$ cat config.mk
export PLATFORM = ihp-sg13g2
export DESIGN_NAME = adc_sample_sequencer
export DESIGN_NICKNAME = d
export VERILOG_FILES = /design/src/rtl/adc_sample_sequencer_pkg.sv /design/src/rtl/adc_sample_sequencer_stall_watchdog.sv /design/src/rtl/adc_sample_sequencer.sv
export SDC_FILE = /design/constraint.sdc
export NUM_CORES = 1
export LEC_CHECK = 0
export BUFFER_PORTS_ARGS = -buffer_cell sg13g2_buf_4
export CAP_MARGIN = 25
export CORE_UTILIZATION = 32
export CTS_BUF_LIST = sg13g2_buf_4
export CTS_CLUSTER_DIAMETER = 80
export DETAILED_ROUTE_END_ITERATION = 10
export PLACE_DENSITY = 0.6
export SKIP_LAST_GASP = 1
export SYNTH_ARGS = -nofsm -noshare
export SYNTH_HDL_FRONTEND = slang
export SYNTH_HIERARCHICAL = 1
export SYNTH_SLANG_ARGS = --single-unit
export TNS_END_PERCENT = 30
$ cat constraint.sdc
create_clock -name clk -period 2.53 [get_ports clk]
set_clock_uncertainty 0.1 [all_clocks]
set_input_delay 0.253 -clock clk [delete_from_list [all_inputs] [get_ports clk]]
set_output_delay 0.253 -clock clk [all_outputs]
set_load 0.02 [all_outputs]
$ cat src/rtl/adc_sample_sequencer_pkg.sv
// Shared definitions for the ADC sample sequencer: default sizing, FSM encoding
// and the counter-width helper.
package adc_sample_sequencer_pkg;

  localparam int ADC_WIDTH_DEF    = 12;
  localparam int SAMPLE_DIV_DEF   = 1000;
  localparam int CONV_TIMEOUT_DEF = 256;
  localparam int STALL_CYCLES_DEF = 1000000;

  typedef enum logic [1:0] {
    ST_IDLE      = 2'd0,
    ST_WAIT_TICK = 2'd1,
    ST_START     = 2'd2,
    ST_CONVERT   = 2'd3
  } seq_state_t;

  // Bits needed to hold values 0..limit-1, never less than one bit.
  function automatic int cnt_w(input int limit);
    return (limit > 1) ? $clog2(limit) : 1;
  endfunction

endpackage

$ cat src/rtl/adc_sample_sequencer_stall_watchdog.sv
// Flags the RPM stage as stalled when its toggle-style change flag has not
// moved for STALL_CYCLES clocks.
module adc_sample_sequencer_stall_watchdog
  import adc_sample_sequencer_pkg::*;
#(
  parameter int STALL_CYCLES = STALL_CYCLES_DEF
) (
  input  logic clk,
  input  logic rst_n,
  input  logic rpm_change,
  output logic stalled
);

  // The counter must be able to hold STALL_CYCLES itself, hence the +1.
  localparam int STALL_W = cnt_w(STALL_CYCLES + 1);
  localparam logic [STALL_W-1:0] STALL_LAST = STALL_W'(STALL_CYCLES);

  logic               rpm_q;
  logic               rpm_edge;
  logic [STALL_W-1:0] stall_cnt;

  assign rpm_edge = rpm_change ^ rpm_q;

  always_ff @(posedge clk or negedge rst_n) begin
    if (!rst_n) begin
      rpm_q     <= 1'b0;
      stall_cnt <= '0;
    end else begin
      rpm_q <= rpm_change;
      if (rpm_edge)
        stall_cnt <= '0;
      else if (stall_cnt != STALL_LAST)
        stall_cnt <= stall_cnt + STALL_W'(1);
    end
  end

  assign stalled = (stall_cnt == STALL_LAST);

endmodule

$ cat src/rtl/adc_sample_sequencer.sv
// Paces ADC conversions from a free-running divider, guards each conversion
// with a timeout and forwards good samples with a toggle-style change flag.
module adc_sample_sequencer
  import adc_sample_sequencer_pkg::*;
#(
  parameter int ADC_WIDTH    = ADC_WIDTH_DEF,
  parameter int SAMPLE_DIV   = SAMPLE_DIV_DEF,
  parameter int CONV_TIMEOUT = CONV_TIMEOUT_DEF,
  parameter int STALL_CYCLES = STALL_CYCLES_DEF
) (
  input  logic                 clk,
  input  logic                 rst_n,
  input  logic                 enable,
  input  logic                 clear_err,
  output logic                 adc_start,
  input  logic                 adc_done,
  input  logic [ADC_WIDTH-1:0] adc_data,
  output logic [ADC_WIDTH-1:0] adc_value,
  output logic                 adc_value_change,
  input  logic                 rpm_change,
  output logic                 stalled,
  output logic                 timeout_err,
  output logic                 overrun_err
);

  localparam int DIV_W = cnt_w(SAMPLE_DIV);
  localparam int TO_W  = cnt_w(CONV_TIMEOUT);
  localparam logic [DIV_W-1:0] DIV_LAST = DIV_W'(SAMPLE_DIV - 1);
  localparam logic [TO_W-1:0]  TO_LAST  = TO_W'(CONV_TIMEOUT - 1);

  seq_state_t       state;
  seq_state_t       state_nxt;
  logic [DIV_W-1:0] div_cnt;
  logic [TO_W-1:0]  to_cnt;
  logic             tick;
  logic             sample_ld;
  logic             timeout_set;
  logic             overrun_set;

  assign tick = (div_cnt == DIV_LAST);

  // Sample-rate divider runs whenever enabled, independent of the FSM.
  always_ff @(posedge clk or negedge rst_n) begin
    if (!rst_n)
      div_cnt <= '0;
    else if (!enable || tick)
      div_cnt <= '0;
    else
      div_cnt <= div_cnt + DIV_W'(1);
  end

  always_ff @(posedge clk or negedge rst_n) begin
    if (!rst_n)
      state <= ST_IDLE;
    else
      state <= state_nxt;
  end

  always_comb begin
    state_nxt   = state;
    adc_start   = 1'b0;
    sample_ld   = 1'b0;
    timeout_set = 1'b0;
    overrun_set = 1'b0;
    case (state)
      ST_IDLE: begin
        if (enable)
          state_nxt = ST_WAIT_TICK;
      end
      ST_WAIT_TICK: begin
        if (tick)
          state_nxt = ST_START;
      end
      ST_START: begin
        adc_start = 1'b1;
        state_nxt = ST_CONVERT;
      end
      ST_CONVERT: begin
        // A done on the timeout limit cycle still counts as a good sample.
        if (adc_done) begin
          sample_ld = 1'b1;
          state_nxt = ST_WAIT_TICK;
        end else begin
          if (to_cnt == TO_LAST) begin
            timeout_set = 1'b1;
            state_nxt   = ST_WAIT_TICK;
          end
          if (tick)
            overrun_set = 1'b1;
        end
      end
      default: state_nxt = ST_IDLE;
    endcase
    // Dropping enable abandons whatever is in flight, including a same-cycle done.
    if (!enable) begin
      state_nxt   = ST_IDLE;
      sample_ld   = 1'b0;
      timeout_set = 1'b0;
      overrun_set = 1'b0;
    end
  end

  always_ff @(posedge clk or negedge rst_n) begin
    if (!rst_n)
      to_cnt <= '0;
    else if (state == ST_START)
      to_cnt <= '0;
    else if (state == ST_CONVERT && to_cnt != TO_LAST)
      to_cnt <= to_cnt + TO_W'(1);
  end

  always_ff @(posedge clk or negedge rst_n) begin
    if (!rst_n) begin
      adc_value        <= '0;
      adc_value_change <= 1'b0;
    end else if (sample_ld) begin
      adc_value        <= adc_data;
      adc_value_change <= ~adc_value_change;
    end
  end

  // Sticky flags: a set in the same cycle as clear_err takes priority.
  always_ff @(posedge clk or negedge rst_n) begin
    if (!rst_n) begin
      timeout_err <= 1'b0;
      overrun_err <= 1'b0;
    end else begin
      if (timeout_set)
        timeout_err <= 1'b1;
      else if (clear_err)
        timeout_err <= 1'b0;
      if (overrun_set)
        overrun_err <= 1'b1;
      else if (clear_err)
        overrun_err <= 1'b0;
    end
  end

  adc_sample_sequencer_stall_watchdog #(
    .STALL_CYCLES(STALL_CYCLES)
  ) u_stall_watchdog (
    .clk       (clk),
    .rst_n     (rst_n),
    .rpm_change(rpm_change),
    .stalled   (stalled)
  );

endmodule

==> results of run 1 <==
## routing by layer
layer | wire length (um) | up-vias | global-route usage
Metal1 | - | 985 | -
Metal2 | 3918 | 794 | 0.09896
Metal3 | 3068 | 8 | 0.06721
Metal4 | 31 | 0 | 0
Metal5 | 0 | - | 0
## synthesized netlist by cell type
cell       n
a221oi_1   2
or2_1      2
dfrbpq_1  56
or3_1      2
a22oi_1    1
and3_1     6
nor2_1    29
buf_2      2
buf_8      1
xor2_1     8
nor4_1     5
nand3_1    6
a21oi_1    8
mux2_1    15
nor2b_1    3
buf_4      1
nor4_2     1
nand4_1   13
xnor2_1   17
nand2b_1   7
or4_1      2
and2_1     6
nand3b_1   1
nor3_1     8
nand2_1   10
buf_1      5
and4_1     3
inv_1     14
o21ai_1   11
## state kept, by name (all words and copies together) (netlist names)
| register | count |
|---|---|
| adc_value_change | 1 |
| u_stall_watchdog/rpm_q | 1 |
| timeout_err | 1 |
| div_cnt | 10 |
| u_stall_watchdog/stall_cnt | 20 |
| to_cnt | 8 |
| state | 2 |
| overrun_err | 1 |
| adc_value | 12 |
## timing repair
action / in CTS / in global routing
resized for setup: 0 / 0
hold endpoints to repair: 1 / 0
hold buffers: 1 / 0
## worst register-to-register path: cells and delay by family (launching register included)
family,cells,stage delay [ps]
DFF,1,260
AOI/OAI and AO/OA,1,80
and+or+nand+nor,3,900
## worst max path at each step
stage,from,end,slack [ps]
floorplan,u_stall_watchdog/stall_cnt[4],u_stall_watchdog/stall_cnt[19],1300
global placement,enable,adc_value[9],1090
detailed placement,enable,adc_value[8],1100
CTS,u_stall_watchdog/stall_cnt[0],u_stall_watchdog/stall_cnt[18],1080
global route,u_stall_watchdog/stall_cnt[0],u_stall_watchdog/stall_cnt[15],970
finish,u_stall_watchdog/stall_cnt[0],u_stall_watchdog/stall_cnt[18],1060
## power breakdown
group          total [uW]  switching [uW]  internal, uW
logic                53.0            27.6          25.3
registers            1220            11.9          1210
clock network         310             178           131
## metrics by stage
stage          instance area, sq um  total power [uW]
3_3_place_gp                   5240              1286
5_1_grt                        5387              1627
3_5_place_dp                   5240              1287
4_1_cts                        5387              1593
2_1_floorplan                  4737              1252
6_report                       5387              1581
## final cells by class
cell class / count / area, sq um / area share
multi-input cells: 166 / 1825 / 0.3388
inverters: 14 / 76.20 / 0.01415
flip-flops and latches: 56 / 2743 / 0.5093
clock buffers: 9 / 130.6 / 0.02425
repair buffers: 49 / 611.5 / 0.1135
## cells by family after synthesis
| kind of cell | share of synthesized area |
|---|---|
| and+or+nand+nor | 0.2064 |
| DFF | 0.5791 |
| buffers and inverters | 0.03562 |
| xor gates and xnor gates | 0.07660 |
| AOI/OAI and AO/OA | 0.04480 |
| muxes | 0.05745 |
==> flow_summary_export.csv, run 1 <==
group,metric,value,unit
sta,holdWs,108.1,ps
synth,synthesis.yosys.warnings,4,
sta,tns,0,ps
hold_path,min_path_type,"in -> async",
sta,relSlewSlack,0.8057,
synth,synth_area,4737,sq um
sta,drv_slew,0,
die,top_level_ports,35,
worst_setup_path,worstSetupPathType,"reg -> reg",
sta,setup_ws,1061,ps
layout,diodes,0,
die,rows,31,
die,dieArea,24550,sq um
route,wl_per_cell,23.87,um
worst_setup_path,worstPathCellList,"nand4_1 > or4_1 > or3_1 > a21oi_1",
sta,fmax,680.6,MHz
placed_design,dpl_worst_slack,1102,ps
layout,area_growth,13.71,%
worst_setup_path,worstSetupEndpointType,"flip-flop",
synth,yosysTopAreaCellShare,0.5791,
clock_tree,clk_pin_slew_worst_paths,50,ps
clock_tree,root_buffer,"buf_4",
global_routing,antenna_found_initial,0,
die,dieHeight,156.7,um
worst_setup_path,r2r_start,"u_stall_watchdog/stall_cnt[0]",
worst_setup_path,rr_worst_depth,4,
global_routing,grt_max_degree,9,
placed_design,io_buffer_count,34,
layout,mostFrequentLayoutCell,"dfrbpq_1",
synth,synth_cell_types,29,
worst_setup_path,cp_num_cells,4,
global_routing,grt_pass1_vias,1929,
worst_setup_path,crit_path_start_kind,"flip-flop",
route,finalWirelength,7.018,mm
sta,min_period,1469,ps
route,via_count,1787,
die,die_width,156.7,um
placed_design,gp_congestion,0.4857,
synth,yosys-top-cells-area,"dfrbpq_1, mux2_1, xnor2_1, nor2_1, nand4_1",
sta,rsz0062_at_grt,"no",
sta,drv_fanout,0,
worst_setup_path,r2r-end,"u_stall_watchdog/stall_cnt[18]",
pwr,powerDensity,293.5,nW/um^2
synth,synth_fp_nets,263,
layout,layout.nets,314,
worst_setup_path,critPathTopFamily,"simple AND/OR/NAND/NOR gates",
route,via_per_inst,6.078,
clock_tree,clockBufferDepth,2,
pwr,irDropWorstVdd,4.871,mV
worst_setup_path,cp_num_buf_inv,0,
clock_tree,cts_buffers,9,
clock_tree,clk_latency,230,ps
worst_setup_path,crit_required,2540,ps
synth,synth-seq-cells,56,
layout,stdcell_count,294,
route,antenna_left,0,
die,core_area,14170,sq um
placed_design,placed_cells,284,
layout,nFillCells,880,
worst_setup_path,cpPeakStageDelay,380,ps
synth,synthCells,245,
worst_setup_path,slowest_stage,"nand4_1",
sta,finalHoldViolCount,0,
clock_tree,cts_setup_buffers,0,
die,start_util,0.3342,
worst_setup_path,crit_arrival,1480,ps
clock_tree,cts_max_level,3,
synth,ys_seq_area_frac,0.5791,
worst_setup_path,path_max_fanout,7,
layout,most-common-layout-cells,"dfrbpq_1, buf_4, nor2_1, xnor2_1, mux2_1",
pwr,leakagePower,0.5754,uW
route,drtIter0Drc,80,
global_routing,grt.total_usage,0.04072,
route,drc,0,
clock_tree,clock-sinks,56,
sta,setup_viol,0,
sta,post-route-period-util,0.5807,
layout,drive_gt1_frac,0.1497,
clock_tree,cts_tree,"built",
run,max_cap_violations,0,
placed_design,dpl.hpwl,5.284,mm
layout,post-route-util,0.3801,
route,dr.pass1.iters,4,
run_status,outcome,"completed",
global_routing,grt_first_pass_wirelength,11.40,mm
synth,yosysTopAreaCell,"dfrbpq_1",
global_routing,globalRoute.totalOverflow,0,
die,taps,0,
sta,tightest_slew,487.3,ps
synth,synth.avg_cell_area,19.34,sq um
worst_setup_path,reg2reg_setup_slack,1060,ps
Note: power is estimated with default switching activity, not from simulation.
==> run 2: changes to the inputs <==
Settings changed: PLACE_DENSITY 0.6 to 0.62.
Clock period 2.53 ns to 1.3 ns, I/O delays scaled along.
==> run 2 against run 1 <==
Against the previous run:
- routed wire length grew 7.0%
- highest routed layer unchanged
- core utilization grew 3.1 points
- global-route usage grew 0.31 points
- die area is the same
- combinational power grew to 3.0 times the previous value
- non-clock buffer count grew 30
- critical endpoint is now stalled
- setup slack lost 1000 ps
- register-to-register slack lost 1000 ps
==> flow_summary_export.csv, run 2 (same netlist as run 1, synthesis figures left out) <==
group,metric,value,unit
route,dr.pass1.iters,4,
sta,rsz0062_at_grt,"yes",
clock_tree,cts_tree,"built",
run_status,outcome,"completed",
global_routing,grt_max_degree,9,
layout,layout.nets,344,
route,wl_metal2,4.321,mm
global_routing,grt_pass1_vias,2005,
layout,seq_area,2752,sq um
worst_setup_path,worstPathCellList,"nand3_1 > nor4_2 > and4_2 > buf_8",
route,dr_wl_metal3,3.152,mm
global_routing,grt-busiest-layer,"Metal2",
pwr,irDropWorstVdd,7.528,mV
pwr,power_frac_seq,0.757,
route,route.metal4.wl,34,um
clock_tree,clock-sinks,56,
sta,drv_fanout,0,
pwr,powerDensity,535.3,nW/um^2
route,drc,0,
placed_design,gp_congestion,0.4823,
placed_design,io_buffer_count,34,
sta,min_period,1243,ps
die,core_area,14170,sq um
layout,mostFrequentLayoutCell,"dfrbpq_1",
worst_setup_path,critPathTopFamily,"simple AND/OR/NAND/NOR gates",
clock_tree,clk_latency,240,ps
worst_setup_path,worstSetupEndpointType,"primary output",
hold_path,min_path_type,"in -> reg",
worst_setup_path,crit_required,1070,ps
global_routing,metal3_usage,0.06924,
layout,multi_input_area,1871,sq um
route,wl_per_cell,23.17,um
sta,tightest_slew,278.6,ps
route,via_per_inst,5.852,
worst_setup_path,crit_path_start_kind,"flip-flop",
route,via_count,1896,
die,rows,31,
global_routing,grt_first_pass_wirelength,12.15,mm
clock_tree,root_buffer,"buf_4",
sta,relSlewSlack,0.8889,
die,taps,0,
global_routing,grtUsagemetal2,0.1103,
pwr,power,3119,uW
worst_setup_path,cp_num_buf_inv,1,
sta,setup_viol,0,
global_routing,use_metal4,0,
die,die_width,156.7,um
run,max_cap_violations,0,
die,top_level_ports,35,
die,dieArea,24550,sq um
layout,diodes,0,
clock_tree,cts_max_level,3,
pwr,internal_power,2689,uW
route,drtIter0Drc,64,
layout,area_growth,22.98,%
die,dieHeight,156.7,um
die,start_util,0.3342,
layout,largest_registers,"u_stall_watchdog/stall_cnt (20), adc_value (12), div_cnt (10)",
sta,fmax,804.4,MHz
clock_tree,clockBufferDepth,2,
layout,largest_reg_flops,20,
worst_setup_path,crit_arrival,1010,ps
pwr,p_sw,429.3,uW
pwr,clkPwrFrac,0.192,
layout,stdcell_count,324,
clock_tree,clk_pin_slew_worst_paths,50,ps
global_routing,antenna_found_initial,0,
worst_setup_path,worstSetupPathType,"reg -> out",
sta,post-route-period-util,0.9563,
pwr,p_comb_frac,0.051,
placed_design,placed_cells,291,
global_routing,globalRoute.totalOverflow,0,
route,antenna_left,0,
pwr,leakagePower,0.5555,uW
sta,finalHoldViolCount,0,
layout,largest_register,"u_stall_watchdog/stall_cnt",
route,finalWirelength,7.508,mm
global_routing,grt.total_usage,0.04379,
pwr,sw_frac_of_total,0.1377,
sta,holdWs,74.31,ps
worst_setup_path,path_max_fanout,3,
sta,drv_slew,0,
worst_setup_path,cpPeakStageDelay,220,ps
layout,most-common-layout-cells,"dfrbpq_1, buf_4, nor2_1, buf_1, xnor2_1",
placed_design,dpl.hpwl,5.363,mm
clock_tree,cts_buffers,9,
worst_setup_path,slowest_stage,"and4_2",
layout,nFillCells,849,
layout,drive_gt1_frac,0.1944,
==> run 2: cell count changes in the layout (fill, tap and decap cells not counted), sizes merged <==
| cell | before | now |
|---|---|---|
| buf | 57 | 73 |
| dlygate4sd3 | 1 | 15 |
==> run 2: final cells by class <==
class,instances,area share
sequential,56,0.4724
multi-input combinational,166,0.3211
timing repair buffer,79,0.1710
clock buffer,9,0.02242
inverter,14,0.01308
==> run 2: layer usage <==
layer   vias to the layer above  share of wire
Metal4                        0         0.0045
Metal2                      839           0.58
Metal3                       10           0.42
Metal1                     1047              -
Metal5                        -              0
==> run 2: power groups by stage <==
stage | Combinational (uW) | Sequential [uW] | Clock, uW
after detailed placement | 126 | 2390 | 0
after global placement | 124 | 2390 | 0
after floorplan | 36.9 | 2400 | 0
after global routing | 175 | 2360 | 676
after CTS | 159 | 2360 | 619
final | 159 | 2360 | 599
==> run 2: through the flow <==
step | instance area [sq um] | utilization | worst slack (ps) | TNS (ps)
after detailed placement | 5316 | 0.3751 | 70.81 | 0
after global routing | 5826 | 0.4110 | -22.98 | -55.68
after global placement | 5316 | 0.3751 | 115.6 | 0
after floorplan | 4737 | - | 74.26 | 0
after CTS | 5773 | 0.4073 | 6.628 | 0
final | 5826 | 0.4110 | 56.83 | 0
==> run 2: repair_timing <==
action | in CTS | in global routing
endpoints found under the hold margin | 18 | 0
setup endpoints to repair | 1 | 6
hold buffers | 15 | 0
gates resized for setup | 7 | 7
setup buffers | 7 | 4
pin swaps | 2 | 6
==> run 2: final timing paths <==
check	cells past startpoint	to	slack, ps	from
worst max-delay path	4	stalled	60	u_stall_watchdog/stall_cnt[17]
worst min register to register	1	adc_value_change	190	adc_value_change
worst max register to register	4	u_stall_watchdog/stall_cnt[19]	60	u_stall_watchdog/stall_cnt[4]
max in group asynchronous	3	adc_value[3]	790	rst_n
min in group asynchronous	2	adc_value[2]	110	rst_n
worst min-delay path	4	timeout_err	70	adc_done
==> run 2: worst register-to-register path, stage delays in order (launching register included) <==
cell,delay [ps]
dfrbpq_1,260
nand4_1,200
or4_1,330
or3_1,160
a21oi_1,80
==> run 3: changes to the inputs <==
Settings changed: ABC_AREA set to 1, SLEW_MARGIN set to 15.
==> run 3 against run 2 <==
Against the previous run:
- the flow now finishes with violations (negative setup slack)
- global-route usage about the same
- hold slack worse by 19 ps
- maximum frequency down 11%
- clock power about the same
- synthesized cell count up 11%
- total power up 36%
- critical endpoint is now u_stall_watchdog/stall_cnt[18]
- highest routed layer unchanged
==> flow_summary_export.csv, run 3 <==
group,metric,value,unit
worst_setup_path,cpPeakStageDelay,200,ps
clock_tree,cts_tree,"built",
layout,nFillCells,853,
layout,stdcell_area,5817,sq um
placed_design,io_buffer_count,34,
clock_tree,cts_buffers,9,
synth,yosysMostFrequentCell,"dfrbpq_1",
hold_path,min_path_type,"in -> reg",
die,die_width,156.2,um
route,wl_per_cell,19.54,um
global_routing,grt.total_usage,0.04345,
sta,tightest_slew,230.0,ps
route,drc,0,
sta,relSlewSlack,0.9083,
sta,drv_fanout,0,
placed_design,gp_congestion,0.5190,
worst_setup_path,cpMostUsedCell,"nor3_2",
synth,synth.avg_cell_area,17.22,sq um
clock_tree,root_buffer,"buf_4",
die,dieHeight,156.2,um
worst_setup_path,slowest_stage,"dfrbpq_2",
clock_tree,cts_setup_buffers,0,
sta,holdWs,55.22,ps
synth,yosysTopAreaCellShare,0.5836,
pwr,powerDensity,726.9,nW/um^2
clock_tree,clock-sinks,56,
clock_tree,clockBufferDepth,2,
worst_setup_path,cp-startpoint,"u_stall_watchdog/stall_cnt[0]",
placed_design,dpl_cell_area,5418,sq um
worst_setup_path,crit_required,1310,ps
sta,tns,-432.4,ps
die,rows,31,
hold_path,min_from,"adc_done",
sta,drv_slew,0,
run,max_cap_violations,0,
worst_setup_path,worstSetupPathType,"reg -> reg",
die,taps,0,
route,dr.pass1.iters,4,
worst_setup_path,r2r_start,"u_stall_watchdog/stall_cnt[0]",
worst_setup_path,path_max_fanout,3,
worst_setup_path,worstSetupEndpointType,"flip-flop",
layout,largest_registers,"u_stall_watchdog/stall_cnt (20), adc_value (12), div_cnt (10)",
die,start_util,0.3330,
layout,diodes,0,
layout,area_growth,23.74,%
pwr,irDropWorstVdd,5.919,mV
worst_setup_path,worstPathCellList,"nand2_2 > nor3_2 > nand4_1 > nor3_2 > nand3_1 > nor3_2 > nand3_1 > nand2_1 > nand2_1 > nor2b_1",
global_routing,grt_first_pass_wirelength,12.25,mm
route,drtIter0Drc,99,
layout,most-common-layout-cells,"dfrbpq_1, buf_4, nor2_1, inv_1",
route,antenna_left,0,
worst_setup_path,critPathCapture,"u_stall_watchdog/stall_cnt[18]",
synth,yosys-top-cells-area,"dfrbpq_1, nor2_1, nor3_1, nand2_1, mux2_1",
global_routing,globalRoute.totalOverflow,0,
run_status,violations,"negative setup slack",
run_status,outcome,"complete, but fails checks",
sta,post-route-period-util,1.077,
global_routing,grt_pass1_vias,2102,
global_routing,antenna_found_initial,0,
synth,synth_cell_types,26,
sta,fmax,714.1,MHz
sta,setup_ws,-100.3,ps
synth,netlist_top_cells_count,"dfrbpq_1, nor2_1, inv_1, nand2_1, nor3_1",
synth,synthCells,273,
placed_design,dpl.hpwl,5.518,mm
layout,largest_reg_flops,20,
worst_setup_path,crit_path_start_kind,"flip-flop",
route,via_count,1982,
global_routing,grt_max_degree,9,
route,finalWirelength,7.094,mm
layout,mostFrequentLayoutCell,"dfrbpq_1",
sta,finalHoldViolCount,0,
die,dieArea,24400,sq um
sta,rsz0062_at_grt,"yes",
worst_setup_path,rr_worst_depth,10,
route,via_per_inst,5.460,
layout,post-route-util,0.4120,
worst_setup_path,reg2reg_setup_slack,-100,ps
clock_tree,clk_latency,230,ps
die,top_level_ports,35,
layout,layout.nets,383,
synth,synth_fp_nets,291,
clock_tree,clk_pin_slew_worst_paths,50,ps
synth,synth-seq-cells,56,
layout,drive_gt1_frac,0.1983,
layout,largest_register,"u_stall_watchdog/stall_cnt",
synth,ys_seq_area_frac,0.5836,
pwr,leakagePower,0.5521,uW
synth,yosysTopAreaCell,"dfrbpq_1",
synth,synthesis.yosys.warnings,4,
synth,synth_ff_type,"dfrbpq_1",
die,core_area,14120,sq um
sta,setup_viol,7,
worst_setup_path,r2r-end,"u_stall_watchdog/stall_cnt[18]",
clock_tree,cts_max_level,3,
sta,min_period,1400,ps
synth,synth_area,4701,sq um
worst_setup_path,crit_arrival,1410,ps
==> run 3: kinds of logic after synthesis <==
kind of cell,after synthesis,share of synthesized area
xor gates and xnor gates,5,0.01544
AOI/OAI and AO/OA,11,0.02123
buffers and inverters,40,0.05133
DFF,56,0.5836
and+or+nand+nor,149,0.2821
muxes,12,0.04631
==> run 3: worst min path at each step <==
| stage | depth (start not counted) | end | slack (ps) |
|---|---|---|---|
| floorplan | 0 | u_stall_watchdog/rpm_q | 60 |
| global placement | 1 | u_stall_watchdog/rpm_q | 130 |
| detailed placement | 1 | u_stall_watchdog/rpm_q | 130 |
| global route | 3 | adc_value[9] | 50 |
| CTS | 3 | overrun_err | 40 |
| finish | 3 | overrun_err | 60 |
==> run 3: routing by layer <==
metal	global-route usage	vias to the layer above	wire, um	part of all wire
Metal1	-	1118	-	-
Metal3	0.07336	17	3187	0.45
Metal2	0.1036	847	3848	0.54
Metal4	0	0	57	0.0080
Metal5	0	-	0	0
==> run 3: final cells by class <==
class / instances / area, sq um / share of cell area
Clock buffer: 9 / 130.6 / 0.02246
Inverter: 37 / 212.3 / 0.03649
Multi-Input combinational cell: 177 / 1716 / 0.2951
Sequential cell: 56 / 2749 / 0.4726
Timing Repair Buffer: 84 / 1009 / 0.1734
==> run 3: metrics by stage <==
stage          worst slack [ps]  power, uW  cells
2_1_floorplan            -148.1       3229    273
3_3_place_gp             -69.54       3634    338
3_5_place_dp             -108.5       3641    338
4_1_cts                  -134.7       4263    363
5_1_grt                  -268.2       4410    363
6_report                 -100.3       4229    363
==> run 3: critical path: cells and delay by family (launching register included) <==
family	cells	cell delay [ps]
and+or+nand+nor	10	980
DFF	1	200
==> run 3: power breakdown <==
group / switching, uW / total (uW) / internal [uW]
Sequential: 126 / 2830 / 2700
Combinational: 372 / 800 / 427
Clock: 344 / 600 / 255
==> run 3: repair_timing <==
item,CTS,global route
setup endpoints to repair,8,10
pin swaps,0,1
hold endpoints to repair,17,0
hold buffers,16,0
resized for setup,0,4
